**src/rtl/vm_pkg.sv**
```systemverilog
// Types and constants shared by the coin acceptor and the vending FSM.
package vm_pkg;

    localparam logic [2:0] COIN_NONE = 3'd0;
    localparam logic [2:0] COIN_ONE  = 3'd1;
    localparam logic [2:0] COIN_TWO  = 3'd2;
    localparam logic [2:0] COIN_FIVE = 3'd5;

    typedef enum logic [2:0] {
        WAIT_LOW,
        IDLE,
        MEASURE,
        CLASSIFY,
        STUCK
    } acc_state_t;

endpackage

```
**src/rtl/coin_debounce.sv**
```systemverilog
// Two-flop synchroniser plus debouncer for the coin sensor; emits the debounced
// level, one-cycle rise/fall pulses, and a flag saying the input has settled low.
module coin_debounce #(
    parameter int DB_CYC = 4
) (
    input  logic clk,
    input  logic rst_n,
    input  logic sense,
    output logic level,
    output logic rise,
    output logic fall,
    output logic settled_low
);
    localparam int DB_W = (DB_CYC > 1) ? $clog2(DB_CYC) : 1;

    logic            sync1, sync2;
    logic [1:0]      primed;
    logic [DB_W-1:0] db_cnt;

    // primed marks when sync2 holds a real sample rather than its reset value
    assign settled_low = primed[1] && !sync2 && !level;

    always_ff @(posedge clk or negedge rst_n) begin
        if (!rst_n) begin
            sync1  <= 1'b0;
            sync2  <= 1'b0;
            primed <= '0;
            db_cnt <= '0;
            level  <= 1'b0;
            rise   <= 1'b0;
            fall   <= 1'b0;
        end else begin
            sync1  <= sense;
            sync2  <= sync1;
            primed <= {primed[0], 1'b1};
            rise   <= 1'b0;
            fall   <= 1'b0;
            if (sync2 == level) begin
                db_cnt <= '0;
            end else if (db_cnt == DB_W'(DB_CYC - 1)) begin
                db_cnt <= '0;
                level  <= sync2;
                rise   <= sync2;
                fall   <= !sync2;
            end else begin
                db_cnt <= db_cnt + 1'b1;
            end
        end
    end

endmodule

```
**src/rtl/coin_acceptor.sv**
```systemverilog
// Coin acceptor: measures debounced sensor pulse width, classifies the coin and
// presents it downstream with a VLD/ACK handshake; bad or surplus coins are rejected.
module coin_acceptor
    import vm_pkg::*;
#(
    parameter int DB_CYC    = 4,
    parameter int CNT_W     = 11,
    parameter int MAX_PULSE = 1023,
    parameter int W1_MIN    = 100,
    parameter int W1_MAX    = 199,
    parameter int W2_MIN    = 200,
    parameter int W2_MAX    = 299,
    parameter int W5_MIN    = 500,
    parameter int W5_MAX    = 699,
    parameter int REJ_CYC   = 8
) (
    input  logic       clk,
    input  logic       rst_n,
    input  logic       coin_sense,
    output logic [2:0] coin,
    output logic       coin_vld,
    input  logic       coin_ack,
    output logic       reject,
    output logic       fault,
    output logic [7:0] coin_cnt
);
    localparam int RJ_W = $clog2(REJ_CYC + 1);

    acc_state_t       state;
    logic [CNT_W-1:0] width;
    logic [RJ_W-1:0]  rej_cnt;
    logic             level, rise, fall, settled_low;
    logic [2:0]       cls_code;
    logic             take, rej_evt;

    coin_debounce #(.DB_CYC(DB_CYC)) u_db (
        .clk         (clk),
        .rst_n       (rst_n),
        .sense       (coin_sense),
        .level       (level),
        .rise        (rise),
        .fall        (fall),
        .settled_low (settled_low)
    );

    always_comb begin
        cls_code = COIN_NONE;
        if (width >= CNT_W'(W1_MIN) && width <= CNT_W'(W1_MAX))      cls_code = COIN_ONE;
        else if (width >= CNT_W'(W2_MIN) && width <= CNT_W'(W2_MAX)) cls_code = COIN_TWO;
        else if (width >= CNT_W'(W5_MIN) && width <= CNT_W'(W5_MAX)) cls_code = COIN_FIVE;
    end

    assign take    = coin_vld && coin_ack;
    // Stuck sensor, out-of-window width, or a valid coin arriving while one is still pending
    assign rej_evt = (state == MEASURE && !fall && width == CNT_W'(MAX_PULSE)) ||
                     (state == CLASSIFY && (cls_code == COIN_NONE || (coin_vld && !take)));
    assign reject  = (rej_cnt != '0);

    always_ff @(posedge clk or negedge rst_n) begin
        if (!rst_n) begin
            state <= WAIT_LOW;
            width <= '0;
            fault <= 1'b0;
        end else begin
            case (state)
                WAIT_LOW: if (settled_low) state <= IDLE;
                IDLE: if (rise) begin
                    state <= MEASURE;
                    width <= '0;
                end
                MEASURE: begin
                    if (fall) begin
                        state <= CLASSIFY;
                    end else if (width == CNT_W'(MAX_PULSE)) begin
                        state <= STUCK;
                        fault <= 1'b1;
                    end else begin
                        width <= width + 1'b1;
                    end
                end
                CLASSIFY: state <= IDLE;
                STUCK: if (fall) begin
                    fault <= 1'b0;
                    state <= IDLE;
                end
                default: state <= WAIT_LOW;
            endcase
        end
    end

    always_ff @(posedge clk or negedge rst_n) begin
        if (!rst_n) begin
            coin     <= COIN_NONE;
            coin_vld <= 1'b0;
            coin_cnt <= '0;
            rej_cnt  <= '0;
        end else begin
            if (state == CLASSIFY && cls_code != COIN_NONE && (!coin_vld || take)) begin
                coin     <= cls_code;
                coin_vld <= 1'b1;
            end else if (take) begin
                coin     <= COIN_NONE;
                coin_vld <= 1'b0;
            end
            if (take) coin_cnt <= coin_cnt + 1'b1;
            if (rej_evt)           rej_cnt <= RJ_W'(REJ_CYC);
            else if (rej_cnt != '0) rej_cnt <= rej_cnt - 1'b1;
        end
    end

endmodule

```
**config.mk**
```make
export PLATFORM = ihp-sg13g2
export DESIGN_NAME = coin_acceptor
export DESIGN_NICKNAME = d
export VERILOG_FILES = /design/src/rtl/vm_pkg.sv /design/src/rtl/coin_debounce.sv /design/src/rtl/coin_acceptor.sv
export SDC_FILE = /design/constraint.sdc
export NUM_CORES = 1
export LEC_CHECK = 0
export BUFFER_PORTS_ARGS = -buffer_cell sg13g2_buf_4
export CAP_MARGIN = 0
export CORE_MARGIN = 20
export CORE_UTILIZATION = 61
export CTS_BUF_LIST = sg13g2_buf_8
export DETAILED_ROUTE_END_ITERATION = 10
export PLACE_DENSITY_LB_ADDON = 0.15
export SYNTH_ARGS = -nofsm -noshare
export SYNTH_HDL_FRONTEND = slang
export SYNTH_SLANG_ARGS = --single-unit
```
**constraint.sdc**
```tcl
create_clock -name clk -period 1.8 [get_ports clk]
set_input_delay 0.36 -clock clk [delete_from_list [all_inputs] [get_ports clk]]
set_output_delay 0.36 -clock clk [all_outputs]
set_load 0.03 [all_outputs]
```
# Word level (Yosys, flattened, before mapping)
# Index checks and enable logic that the tools add are counted.
# W data, S select, Z words.
[classes]
bitwise_logic = 1
order_cmp = 6
mux = 29
n_reduce_logical = 32
addsub = 4
n_eq_ne = 14
[ops]
columns = ["operator", "n"]
rows = [
  ["$mux W11", 3],
  ["$mux W3", 10],
  ["$pmux W11 S2", 1],
  ["$pmux W3 S5", 1],
  ["$logic_and A1 B1 Y1", 12],
  ["$reduce_and A4 Y1", 3],
  ["$add A11 B1 Y11 const B", 1],
  ["$eq A11 B10 Y1 const B", 1],
  ["$ge A11 B7 Y1 const B", 1],
  ["$ge A11 B8 Y1 const B", 1],
  ["$ge A11 B9 Y1 const B", 1],
  ["$le A11 B10 Y1 const B", 1],
  ["$le A11 B8 Y1 const B", 1],
  ["$le A11 B9 Y1 const B", 1],
  ["$mux W1", 9],
  ["$add A8 B1 Y8 const B", 1],
  ["$mux W4", 2],
  ["$reduce_bool A2 Y1", 4],
  ["$eq A3 B2 Y1 const B", 2],
  ["$logic_not A3 Y1", 2],
  ["$ne A2 B1 Y1 const B", 3],
  ["$ne A2 B2 Y1 const B", 3],
  ["$logic_not A1 Y1", 5],
  ["$mux W2", 2],
  ["other kinds (13)", 15],
]
[totals]
word_cells = 100
reg_bits = 40
output_inout_bits = 14
in_bits = 4

# Depth between registers and ports, before layout
# Gate-level depths: netlist of the first run.
[logic_depth]
word_depth = 10
ltp_mapped = 8

# Modules after synthesis
# From an unflattened synthesis of the first run, not the netlist that was laid out.
[unflattened]
cells_unflattened = 209
area_unflattened_um2 = 3635.8
[modules_own_cells]
columns = ["mod", "cells_per_inst", "seq_area_each_um2", "area_each_um2", "n_inst"]
rows = [
  ["coin_acceptor", 188, 1518.7, 3073.3, 1],
  ["coin_debounce", 21, 440.9, 562.5, 1],
]

# Worst setup path after synthesis of the first run
# No wires, ideal clock.
[synth_path]
kind = "flip-flop to flip-flop"
startpoint = "reg width[3]"
endpoint = "reg width[4]"
synth_period_minus_slack_ns = 1.186
arrival_time_ns = 1.061
setup_ns = 0.125
path_slack_ns = 0.614
stages_incl_launch_ff = 9
path_cell_list = "dfrbpq_1 > and4_1 > buf_2 > and4_1 > buf_8 > a221oi_1 > buf_4 > a21o_1 > a21oi_2"
[synth_between]
elab_chain_len = 4
elab_cells_between_ends = 7
classes_between = "1 x add/sub; 2 x eq/ne; 3 x mux; 1 x reduce/logical"
[synth_lines]
columns = ["item", "line", "source"]
rows = [
  ["start: declaration", "coin_acceptor.sv:30", "logic [CNT_W-1:0] width;"],
  ["start signal: assignment", "coin_acceptor.sv:78", "width <= width + 1'b1;"],
  ["$add A11 B1 Y11", "coin_acceptor.sv:78", ""],
  ["$mux W11", "coin_acceptor.sv:74", "end else if (width == CNT_W'(MAX_PULSE)) begin"],
  ["$mux W11", "coin_acceptor.sv:72", "if (fall) begin"],
  ["$pmux W11 S2", "coin_acceptor.sv:65", "case (state)"],
]
# Parallel ways exist; a longest one is shown, timed or not. The select of a mux whose other input is x is not followed.
# A chain may end at the register's enable or synchronous reset.

# Worst setup path after layout of the first run
[layout_path]
startpoint = "reg width[2]"
endpoint = "reg width[2]"
# The elaborated chain is that of the path after synthesis.

==> out/qor.txt, run 1 <==
STA
----------------------------------------------------------------------------------
Hold Worst Slack ....................................................       193 ps
Final cycle utilization of the critical path ........................        81.3%
Final worst setup slack .............................................       336 ps
Total negative setup slack ..........................................         0 ps
Normalized max-slew margin ..........................................        88.9%
Post-route clock skew ...............................................      2.45 ps
Final-report setup violation count ..................................            0
Worst Tran Pin Value ................................................       278 ps
Slew Limit Fails ....................................................            0
Peak clock frequency supported by timing ............................      683 MHz
Pins over their fanout limit ........................................            0
RSZ-0062 raised after global routing ................................           no
Final number of hold-violating endpoints ............................            0
Post-layout min period ..............................................      1460 ps

SYNTH
----------------------------------------------------------------------------------
Post-Syn Area per Cell ..............................................   17.0 sq um
Synthesized flop and latch total ....................................           40
Sequential share of the synthesized area ............................        52.6%
Mux share of post-synthesis cell area ...............................           0%
Share of synthesized cell area in and, or, nand and nor gates .......        26.7%
Warning count from the yosys run ....................................            1
Compound-cell area share of the yosys netlist .......................        12.4%
Synthesized Nets ....................................................          223
Post-Syn Instances ..................................................          219
Combined area of all synthesized cells ..............................   3730 sq um
Combinational family with the most area after synthesis ............. simple AND/OR/NAND/NOR gates
Count of distinct cell types in the synthesized netlist .............           30
Share of the synthesized netlist area taken by xor and xnor gates ...        4.28%
Most instantiated flip-flop cell in the synthesis netlist ........... sg13g2_dfrbpq_1

RUN STATUS
----------------------------------------------------------------------------------
Outcome ............................................................. finished clean

WORST SETUP PATH
----------------------------------------------------------------------------------
Worst setup SP type .................................................         flop
Kind of end point of the critical path ..............................         flop
Worst reg-to-reg path cell count ....................................            6
Arrival time worst endpoint .........................................      1510 ps
Crit path required time .............................................      1840 ps
Category of the critical setup timing path ..........................   reg -> reg
Crit path max fanout ................................................            8

PWR
----------------------------------------------------------------------------------
Sum of internal, switching and leakage power ........................      2240 uW
Pwr dens ............................................................  532 nW/um^2
Leakage dissipation .................................................     0.112 uW
Worst voltage drop across the vdd grid ..............................      4.91 mV

CLOCK NETWORK
----------------------------------------------------------------------------------
Number of sinks handled by clock tree synthesis .....................           40
Resize count post-CTS ...............................................            0
Clock tree root driver cell ......................................... sg13g2_buf_8
Worst-case clock buffer depth .......................................            2
Total setup buffers inserted after CTS ..............................            0
Number of H-tree levels .............................................            3
Clock transition at path regs .......................................        30 ps
Clock latency on the worst-skew pair ................................       170 ps
Cts bufs inserted ...................................................            9
Clock tree from TritonCTS ...........................................        built
Number of hold buffers added after cts ..............................            0

WORST HOLD PATH
----------------------------------------------------------------------------------
Number of cells on the worst hold path ..............................            0
Worst hold path class ...............................................   reg -> reg

CELLS AND AREA
----------------------------------------------------------------------------------
Number of nets in the final layout ..................................          258
Design Area, Final ..................................................   4210 sq um
Signed area change from the synthesized netlist to the final layout .        13.0%
Fraction of layout cells with a size suffix above 1 .................        12.7%
Diode count .........................................................            0

PLACEMENT
----------------------------------------------------------------------------------
Post-placement setup slack ..........................................       384 ps
I/O Buffers .........................................................           17
GPL Wtd Cong ........................................................        0.483
Post-DP HPWL ........................................................ 4480 microns
Area after detailed placement .......................................   4000 sq um

DETAILED ROUTING
----------------------------------------------------------------------------------
DR DRC count ........................................................            0
Sum of routed wire segments on Metal2 ............................... 3190 microns
DR vias/cell ........................................................         6.52
Number of DRC markers in iteration 0 ................................          114
DR WL Metal4 ........................................................  129 microns
Post-route antenna net violation count ..............................            0
Total routed wirelength ............................................. 5690 microns
Detailed-routing iteration count for the pre-antenna-repair pass ....            4
Metal3 WL ........................................................... 2370 microns
DR WL/cell .......................................................... 22.6 microns
Via count of the routed design ......................................        1,644

FLOORPLAN
----------------------------------------------------------------------------------
Core Region .........................................................   5580 sq um
Die Span Y ..........................................................  118 microns
Io pins .............................................................           18
FP Rows .............................................................           19
Initial Util ........................................................        66.7%
Die Area ............................................................ 14,000 sq um
Number of well taps .................................................            0
Die extent in x .....................................................  118 microns

GRT
----------------------------------------------------------------------------------
Grt total ovfl ......................................................            0
Pin count of the biggest net entering global routing ................            9
Overall global routing resource usage ...............................        5.82%
Vias in the first global route ......................................        1,600
Initial antenna violation count .....................................            0
Wire length of the first global-routing pass ........................ 9360 microns

FLOW RUN
----------------------------------------------------------------------------------
# Max-Cap Violations ................................................            0

==> final cells by class <==
cell class	count	area [sq um]
Fill cell	242	1370
Clock buffer	9	212
Timing Repair Buffer	30	343
Sequential cell	40	1960
Tie cell	1	7.26
Multi-Input combinational cell	159	1620
Inverter	13	70.8
==> worst max-delay path, stage by stage (launching register included) <==
cell	delay (ps)
sg13g2_dfrbpq_1	250
sg13g2_and4_1	260
sg13g2_and4_1	290
sg13g2_a221oi_1	180
sg13g2_buf_1	160
sg13g2_a21o_1	150
sg13g2_a21oi_2	50
==> kinds of logic (layout without fill, tap and decap cells) <==
logic type | count (synthesis) | in the layout
xor gates and xnor gates | 11 | 11
and+or+nand+nor | 106 | 106
buffers and inverters | 19 | 52
AOI/OAI and AO/OA | 42 | 42
other | 1 | 1
DFF | 40 | 40
==> per-layer routing <==
layer / track usage (%) / share of wire (%) / vias to the layer above
Metal1: - / - / 862
Metal5: 0 / 0.088 / -
Metal2: 15.5 / 56 / 744
Metal3: 8.64 / 42 / 36
Metal4: 0 / 2.3 / 2
==> worst paths after layout <==
check	slack, ps	start	endpoint
setup / recovery	340	width[2]	width[2]
hold / removal	190	u_db.primed[0]	u_db.primed[1]
setup reg to reg	340	width[2]	width[2]
hold reg to reg	190	u_db.primed[0]	u_db.primed[1]
max in group asynchronous	980	rst_n	fault
min in group asynchronous	380	rst_n	u_db.sync1
==> registers in the layout, summed over array words and instances (netlist names), 2 cells and up <==
register,cells
rej_cnt,4
u_db.db_cnt,2
width,11
state,3
u_db.primed,2
coin,3
coin_cnt,8
==> synthesized netlist by cell type, types with 2 or more instances <==
cell / count / area share, %
sg13g2_and4_1: 5 / 1.9
sg13g2_nor2b_1: 7 / 1.7
sg13g2_a21oi_1: 14 / 3.4
sg13g2_or2_1: 3 / 0.73
sg13g2_nor3_1: 10 / 2.4
sg13g2_nand3b_1: 7 / 2.4
sg13g2_a221oi_1: 5 / 1.9
sg13g2_buf_2: 2 / 0.49
sg13g2_buf_1: 2 / 0.39
sg13g2_o21ai_1: 10 / 2.4
sg13g2_a21o_1: 9 / 3.1
sg13g2_nor4_1: 3 / 0.88
sg13g2_dfrbpq_1: 40 / 53
sg13g2_or3_1: 3 / 1.0
sg13g2_nand3_1: 14 / 3.4
sg13g2_inv_1: 13 / 1.9
sg13g2_and2_1: 10 / 2.4
sg13g2_nand2b_1: 9 / 2.2
sg13g2_a21oi_2: 4 / 1.6
sg13g2_nor2_1: 12 / 2.3
sg13g2_xor2_1: 2 / 0.78
sg13g2_xnor2_1: 9 / 3.5
sg13g2_nand4_1: 2 / 0.58
sg13g2_nand2_1: 18 / 3.5
==> per-stage QoR <==
step / instances / util [%]
CTS: 252 / 75.4
floorplan: 219 / -
global route: 252 / 75.4
global placement: 243 / 71.6
finish: 252 / 75.4
detailed placement: 243 / 71.6
==> layout by cell type (no fill, tap or decap), types with 9 or more instances in the layout <==
cell,netlist,routed
sg13g2_a21o_1,9,9
sg13g2_a21oi_1,14,14
sg13g2_and2_1,10,10
sg13g2_buf_1,2,12
sg13g2_buf_4,1,17
sg13g2_buf_8,1,9
sg13g2_dfrbpq_1,40,40
sg13g2_inv_1,13,13
sg13g2_nand2_1,18,18
sg13g2_nand2b_1,9,9
sg13g2_nand3_1,14,14
sg13g2_nor2_1,12,12
sg13g2_nor3_1,10,10
sg13g2_o21ai_1,10,10
sg13g2_xnor2_1,9,9
==> power breakdown <==
part / internal (uW) / switching, uW / total (uW)
combinational: 123 / 144 / 266
clock: 366 / 210 / 576
sequential: 1340 / 57.6 / 1400
total: 1830 / 411 / 2240
(Power assumes the default switching activity.)
==> run 2, diff against run 1 <==
--- a/config.mk
+++ b/config.mk
@@ -8,7 +8,7 @@
 export BUFFER_PORTS_ARGS = -buffer_cell sg13g2_buf_4
 export CAP_MARGIN = 0
 export CORE_MARGIN = 20
-export CORE_UTILIZATION = 61
+export CORE_UTILIZATION = 54
 export CTS_BUF_LIST = sg13g2_buf_8
 export DETAILED_ROUTE_END_ITERATION = 10
 export PLACE_DENSITY_LB_ADDON = 0.15
==> constraint.sdc (replaced) <==
create_clock -name clk -period 1.2 [get_ports clk]
set_input_delay 0.24 -clock clk [delete_from_list [all_inputs] [get_ports clk]]
set_output_delay 0.24 -clock clk [all_outputs]
set_load 0.03 [all_outputs]
==> run 2 against run 1 <==
Combinational power up 68%. Register-to-register slack worse by 270 ps. Clock power up 52%. Sequential share of layout area down 1.5 points. Highest routed layer is now Metal4.
==> out/qor.txt, run 2 (synthesized netlist as in run 1, its figures left out) <==
RUN STATUS
----------------------------------------------------------------------------------
Outcome ............................................................. finished clean

WORST SETUP PATH
----------------------------------------------------------------------------------
Kind of end point of the critical path ..............................         flop
Crit. Startpoint ....................................................     width[5]
Crit path required time .............................................      1240 ps
Worst setup SP type .................................................         flop
Category of the critical setup timing path ..........................   reg -> reg
Source of the worst register-to-register timing path ................     width[5]
Crit path max fanout ................................................            8
Arrival time worst endpoint .........................................      1180 ps
Worst reg-to-reg path cell count ....................................            6

FLOORPLAN
----------------------------------------------------------------------------------
Initial Util ........................................................        56.9%
FP Rows .............................................................           21
Die Area ............................................................ 15,100 sq um
Die Span Y ..........................................................  123 microns
Die extent in x .....................................................  123 microns
Core Region .........................................................   6550 sq um
Number of well taps .................................................            0
Io pins .............................................................           18

CELLS AND AREA
----------------------------------------------------------------------------------
Reg with most FFs ...................................................        width
Commonest cells after routing, fill and taps aside .................. 39 x sg13g2_dfrbpq_1, 25 x sg13g2_buf_1, 18 x sg13g2_nand2_1, 17 x sg13g2_buf_4
Signed area change from the synthesized netlist to the final layout .        16.7%
Flip-flop count of the largest register, all copies and words added .           11
Diode count .........................................................            0
Final cell utilization of the core ..................................        66.4%
Leading cell type in the layout, fill and taps excluded ............. sg13g2_dfrbpq_1
Fraction of layout cells with a size suffix above 1 .................        14.6%
Fillers .............................................................          317
Number of nets in the final layout ..................................          273
Regs by FF count .................................................... width (11), coin_cnt (8), rej_cnt (4)

DETAILED ROUTING
----------------------------------------------------------------------------------
Post-route antenna net violation count ..............................            0
Sum of routed wire segments on Metal2 ............................... 3490 microns
Via count of the routed design ......................................        1,693
DR vias/cell ........................................................         6.34
Metal3 WL ........................................................... 2450 microns
Number of DRC markers in iteration 0 ................................          144
DR DRC count ........................................................            0
Detailed-routing iteration count for the pre-antenna-repair pass ....            4
DR WL/cell .......................................................... 23.0 microns
Total routed wirelength ............................................. 6140 microns
DR WL Metal4 ........................................................  202 microns

WORST HOLD PATH
----------------------------------------------------------------------------------
Hold path startpoint ................................................   coin_sense
Worst hold path class ...............................................    in -> reg
Number of cells on the worst hold path ..............................            1

STA
----------------------------------------------------------------------------------
Pins over their fanout limit ........................................            0
Final-report setup violation count ..................................            0
Post-layout min period ..............................................      1140 ps
Peak clock frequency supported by timing ............................      881 MHz
Total negative setup slack ..........................................         0 ps
Post-route clock skew ...............................................      4.57 ps
Final cycle utilization of the critical path ........................        94.6%
Slew Limit Fails ....................................................            0
Normalized max-slew margin ..........................................        91.5%
Worst Tran Pin Value ................................................       214 ps
Final number of hold-violating endpoints ............................            0

CLOCK NETWORK
----------------------------------------------------------------------------------
Number of sinks handled by clock tree synthesis .....................           40
Clock tree from TritonCTS ...........................................        built
Number of H-tree levels .............................................            3
Worst-case clock buffer depth .......................................            2
Clock tree root driver cell ......................................... sg13g2_buf_8
Clock transition at path regs .......................................        30 ps
Clock latency on the worst-skew pair ................................       170 ps
Cts bufs inserted ...................................................            9

PWR
----------------------------------------------------------------------------------
Worst voltage drop across the vdd grid ..............................      6.24 mV
Leakage dissipation .................................................     0.164 uW
Pwr dens ............................................................  783 nW/um^2

PLACEMENT
----------------------------------------------------------------------------------
GPL Wtd Cong ........................................................        0.501
Post-DP HPWL ........................................................ 4720 microns
I/O Buffers .........................................................           17

GRT
----------------------------------------------------------------------------------
Grt total ovfl ......................................................            0
Pin count of the biggest net entering global routing ................            9
Initial antenna violation count .....................................            0
Overall global routing resource usage ...............................        5.73%
Wire length of the first global-routing pass ........................ 10,000 microns
Vias in the first global route ......................................        1,627

FLOW RUN
----------------------------------------------------------------------------------
# Max-Cap Violations ................................................            0

## run 2: power breakdown
part	switching [uW]	internal (uW)
Sequential	75.7	2010
Combinational	249	199
Clock	327	549
Total	652	2760
## run 2: final timing paths
check	end	slack (ps)
max in group asynchronous	rej_cnt[0]	640
min reg2reg	u_db.sync2	190
min	u_db.sync1	160
min in group asynchronous	coin_cnt[0]	280
max reg2reg	width[2]	60
max	width[2]	60
## run 2: critical path: stages (launching register included)
cell	delay, ps
sg13g2_dfrbpq_1	230
sg13g2_and2_2	150
sg13g2_and4_1	200
sg13g2_a221oi_1	100
sg13g2_buf_2	140
sg13g2_a21o_1	140
sg13g2_a21oi_2	60
## run 2: cell type report
class | instances | area [sq um] | area share, %
clock buffers | 9 | 212 | 4.88
inverters | 13 | 70.8 | 1.63
multi-input cells | 159 | 1640 | 37.8
flip-flops and latches | 40 | 1960 | 45.1
tie cells | 1 | 7.26 | 0.167
repair buffers | 45 | 455 | 10.5
## run 2: routing by layer
layer   global-route usage, %  share of wire, %  vias to the layer above
Metal5                      0                 0                        -
Metal3                   8.54                40                       41
Metal4                  0.123               3.3                        0
Metal2                   15.1                57                      762
Metal1                      -                 -                      890
## run 2: timing repair
| action | CTS | global route |
|---|---|---|
| setup buffers | 0 | 1 |
| hold buffers | 0 | 0 |
| gates resized for setup | 0 | 6 |
| setup endpoints to repair | 0 | 12 |
## run 2: per-stage QoR
stage	area (sq um)	instances	setup slack (ps)	hold slack, ps	total power (uW)
2_1_floorplan	3730	219	13.9	184	2370
3_3_place_gp	4100	257	89.2	185	2510
3_5_place_dp	4100	257	50.8	188	2540
4_1_cts	4310	266	31.5	156	3420
5_1_grt	4350	267	-18.3	145	3530
6_report	4350	267	64.6	162	3410
==> run 3, diff against run 2 <==
--- a/config.mk
+++ b/config.mk
@@ -7,8 +7,10 @@
 export LEC_CHECK = 0
 export BUFFER_PORTS_ARGS = -buffer_cell sg13g2_buf_4
 export CAP_MARGIN = 0
-export CORE_MARGIN = 20
-export CORE_UTILIZATION = 54
+export CELL_PAD_IN_SITES_DETAIL_PLACEMENT = 0
+export CELL_PAD_IN_SITES_GLOBAL_PLACEMENT = 1
+export CORE_MARGIN = 24
+export CORE_UTILIZATION = 44
 export CTS_BUF_LIST = sg13g2_buf_8
 export DETAILED_ROUTE_END_ITERATION = 10
 export PLACE_DENSITY_LB_ADDON = 0.15
==> run 3 against run 2 <==
First-iteration DRC count decreased by 35%. Critical path depth unchanged. Register-to-register slack improved by 30 ps. Core utilization fell by 12 points. Cell count rose by 0.75%. Setup slack better by 28 ps. Sequential power hardly changed. Combinational power shrank 2%. Critical path type unchanged. Highest routed layer unchanged.
==> out/qor.txt, run 3 (synthesized netlist as in run 1, its figures left out) <==
STA
----------------------------------------------------------------------------------
Peak clock frequency supported by timing ............................      903 MHz
Normalized max-slew margin ..........................................        90.7%
Total negative setup slack ..........................................         0 ps
Final cycle utilization of the critical path ........................        92.3%
Hold Worst Slack ....................................................       161 ps
Final-report setup violation count ..................................            0
Final number of hold-violating endpoints ............................            0
Worst Tran Pin Value ................................................       233 ps
Slew Limit Fails ....................................................            0
RSZ-0062 raised after global routing ................................           no
Pins over their fanout limit ........................................            0
Post-layout min period ..............................................      1110 ps
Post-route clock skew ...............................................      2.87 ps

CLOCK NETWORK
----------------------------------------------------------------------------------
Number of H-tree levels .............................................            3
Clock tree from TritonCTS ...........................................        built
Clock transition at path regs .......................................        30 ps
Number of sinks handled by clock tree synthesis .....................           40
Worst-case clock buffer depth .......................................            2
Cts bufs inserted ...................................................            9
Clock tree root driver cell ......................................... sg13g2_buf_8
Clock latency on the worst-skew pair ................................       170 ps

WORST SETUP PATH
----------------------------------------------------------------------------------
Arrival time worst endpoint .........................................      1150 ps
Cell with the largest stage delay on the worst path ................. sg13g2_dfrbpq_2
Worst path cell trace ............................................... and4_1 > and4_1 > a221oi_1 > buf_2 > a21o_1 > a21oi_2
Crit path max fanout ................................................            7
Worst setup SP type .................................................         flop
Critical Path Max Stage Delay .......................................       210 ps
Most numerous cell on the critical path ............................. sg13g2_and4_1
Source of the worst register-to-register timing path ................     width[2]
Kind of end point of the critical path ..............................         flop
Category of the critical setup timing path ..........................   reg -> reg
Crit. Startpoint ....................................................     width[2]
Crit path required time .............................................      1250 ps

CELLS AND AREA
----------------------------------------------------------------------------------
Regs by FF count .................................................... width (11), coin_cnt (8), rej_cnt (4)
Commonest cells after routing, fill and taps aside .................. 35 x sg13g2_dfrbpq_1, 28 x sg13g2_buf_1, 18 x sg13g2_nand2_1, 17 x sg13g2_buf_4
Leading cell type in the layout, fill and taps excluded ............. sg13g2_dfrbpq_1
Signed area change from the synthesized netlist to the final layout .        16.9%
Diode count .........................................................            0
Reg with most FFs ...................................................        width
Flip-flop count of the largest register, all copies and words added .           11
Fraction of layout cells with a size suffix above 1 .................        14.9%
Number of nets in the final layout ..................................          275

PLACEMENT
----------------------------------------------------------------------------------
I/O Buffers .........................................................           17
Post-DP HPWL ........................................................ 5020 microns
GPL Wtd Cong ........................................................        0.499

DETAILED ROUTING
----------------------------------------------------------------------------------
Total routed wirelength ............................................. 6360 microns
Detailed-routing iteration count for the pre-antenna-repair pass ....            4
Metal3 WL ........................................................... 2610 microns
DR WL Metal4 ........................................................   85 microns
Max layer used ......................................................       Metal4
DR vias/cell ........................................................         6.19
DR DRC count ........................................................            0
Sum of routed wire segments on Metal2 ............................... 3660 microns
DR WL/cell .......................................................... 23.6 microns
Post-route antenna net violation count ..............................            0
Via count of the routed design ......................................        1,665
Number of DRC markers in iteration 0 ................................           94

FLOORPLAN
----------------------------------------------------------------------------------
Io pins .............................................................           18
Initial Util ........................................................        46.8%
Die Span Y ..........................................................  140 microns
Number of well taps .................................................            0
Die Area ............................................................ 19,600 sq um
FP Rows .............................................................           23
Die extent in x .....................................................  140 microns
Core Region .........................................................   7970 sq um

PWR
----------------------------------------------------------------------------------
Worst voltage drop across the vdd grid ..............................      10.1 mV
Leakage dissipation .................................................     0.247 uW
Pwr dens ............................................................  783 nW/um^2

WORST HOLD PATH
----------------------------------------------------------------------------------
Worst hold path class ...............................................    in -> reg
Hold path startpoint ................................................   coin_sense

GRT
----------------------------------------------------------------------------------
Grt total ovfl ......................................................            0
Initial antenna violation count .....................................            0
Vias in the first global route ......................................        1,678
Overall global routing resource usage ...............................        4.70%
Wire length of the first global-routing pass ........................ 10,400 microns
Pin count of the biggest net entering global routing ................            9

RUN STATUS
----------------------------------------------------------------------------------
Outcome ............................................................. finished clean

FLOW RUN
----------------------------------------------------------------------------------
# Max-Cap Violations ................................................            0

==> run 3: worst paths after layout <==
kind                             endpoint  slack (ps)  cells after the start
setup / recovery                 width[2]          90                      6
hold / removal                 u_db.sync1         160                      1
setup reg to reg                 width[2]          90                      6
hold reg to reg                u_db.sync2         200                      0
max in group asynchronous  u_db.primed[1]         630                      2
min in group asynchronous     coin_cnt[0]         270                      1
==> run 3: per-layer routing <==
metal   vias to the layer above  global-route usage (%)
Metal1                      897                       -
Metal2                      745                    12.4
Metal3                       23                    6.99
Metal4                        0                  0.0471
Metal5                        -                       0
==> run 3: worst max-delay path: cells and delay by family, from the launching register on <==
kind            cells  cell delay [ps]
compound gates      3              290
flops               1              210
buf+inv             1              130
simple gates        2              350
==> run 3: final cells by class <==
type                    instances  area, sq um
clock buffers                   9          212
fillers                       455         3610
inverters                      13         70.8
multi-input cells             159         1630
flip-flops and latches         40         1970
tie cells                       1         7.26
repair buffers                 47          468
==> run 3: through the flow <==
stage               instance area, sq um  power [uW]  setup slack [ps]  util (%)  cells
floorplan                           3730        2370              13.9         -    219
global placement                    4120        2510               106      51.7    259
detailed placement                  4120        2540              52.2      51.7    259
CTS                                 4330        3440              43.0      54.3    268
global route                        4360        3550              1.50      54.7    269
finish                              4360        3410              92.6      54.7    269
==> run 3: power by group <==
group | internal, uW | switching [uW] | total (uW)
registers | 2010 | 76.7 | 2090
logic | 198 | 241 | 439
clock network | 550 | 337 | 887
==> run 3: repair_timing <==
item	4_1_cts	5_1_grt
setup endpoints to repair	0	10
hold buffers	0	0
setup buffers	0	1
gates resized for setup	0	7
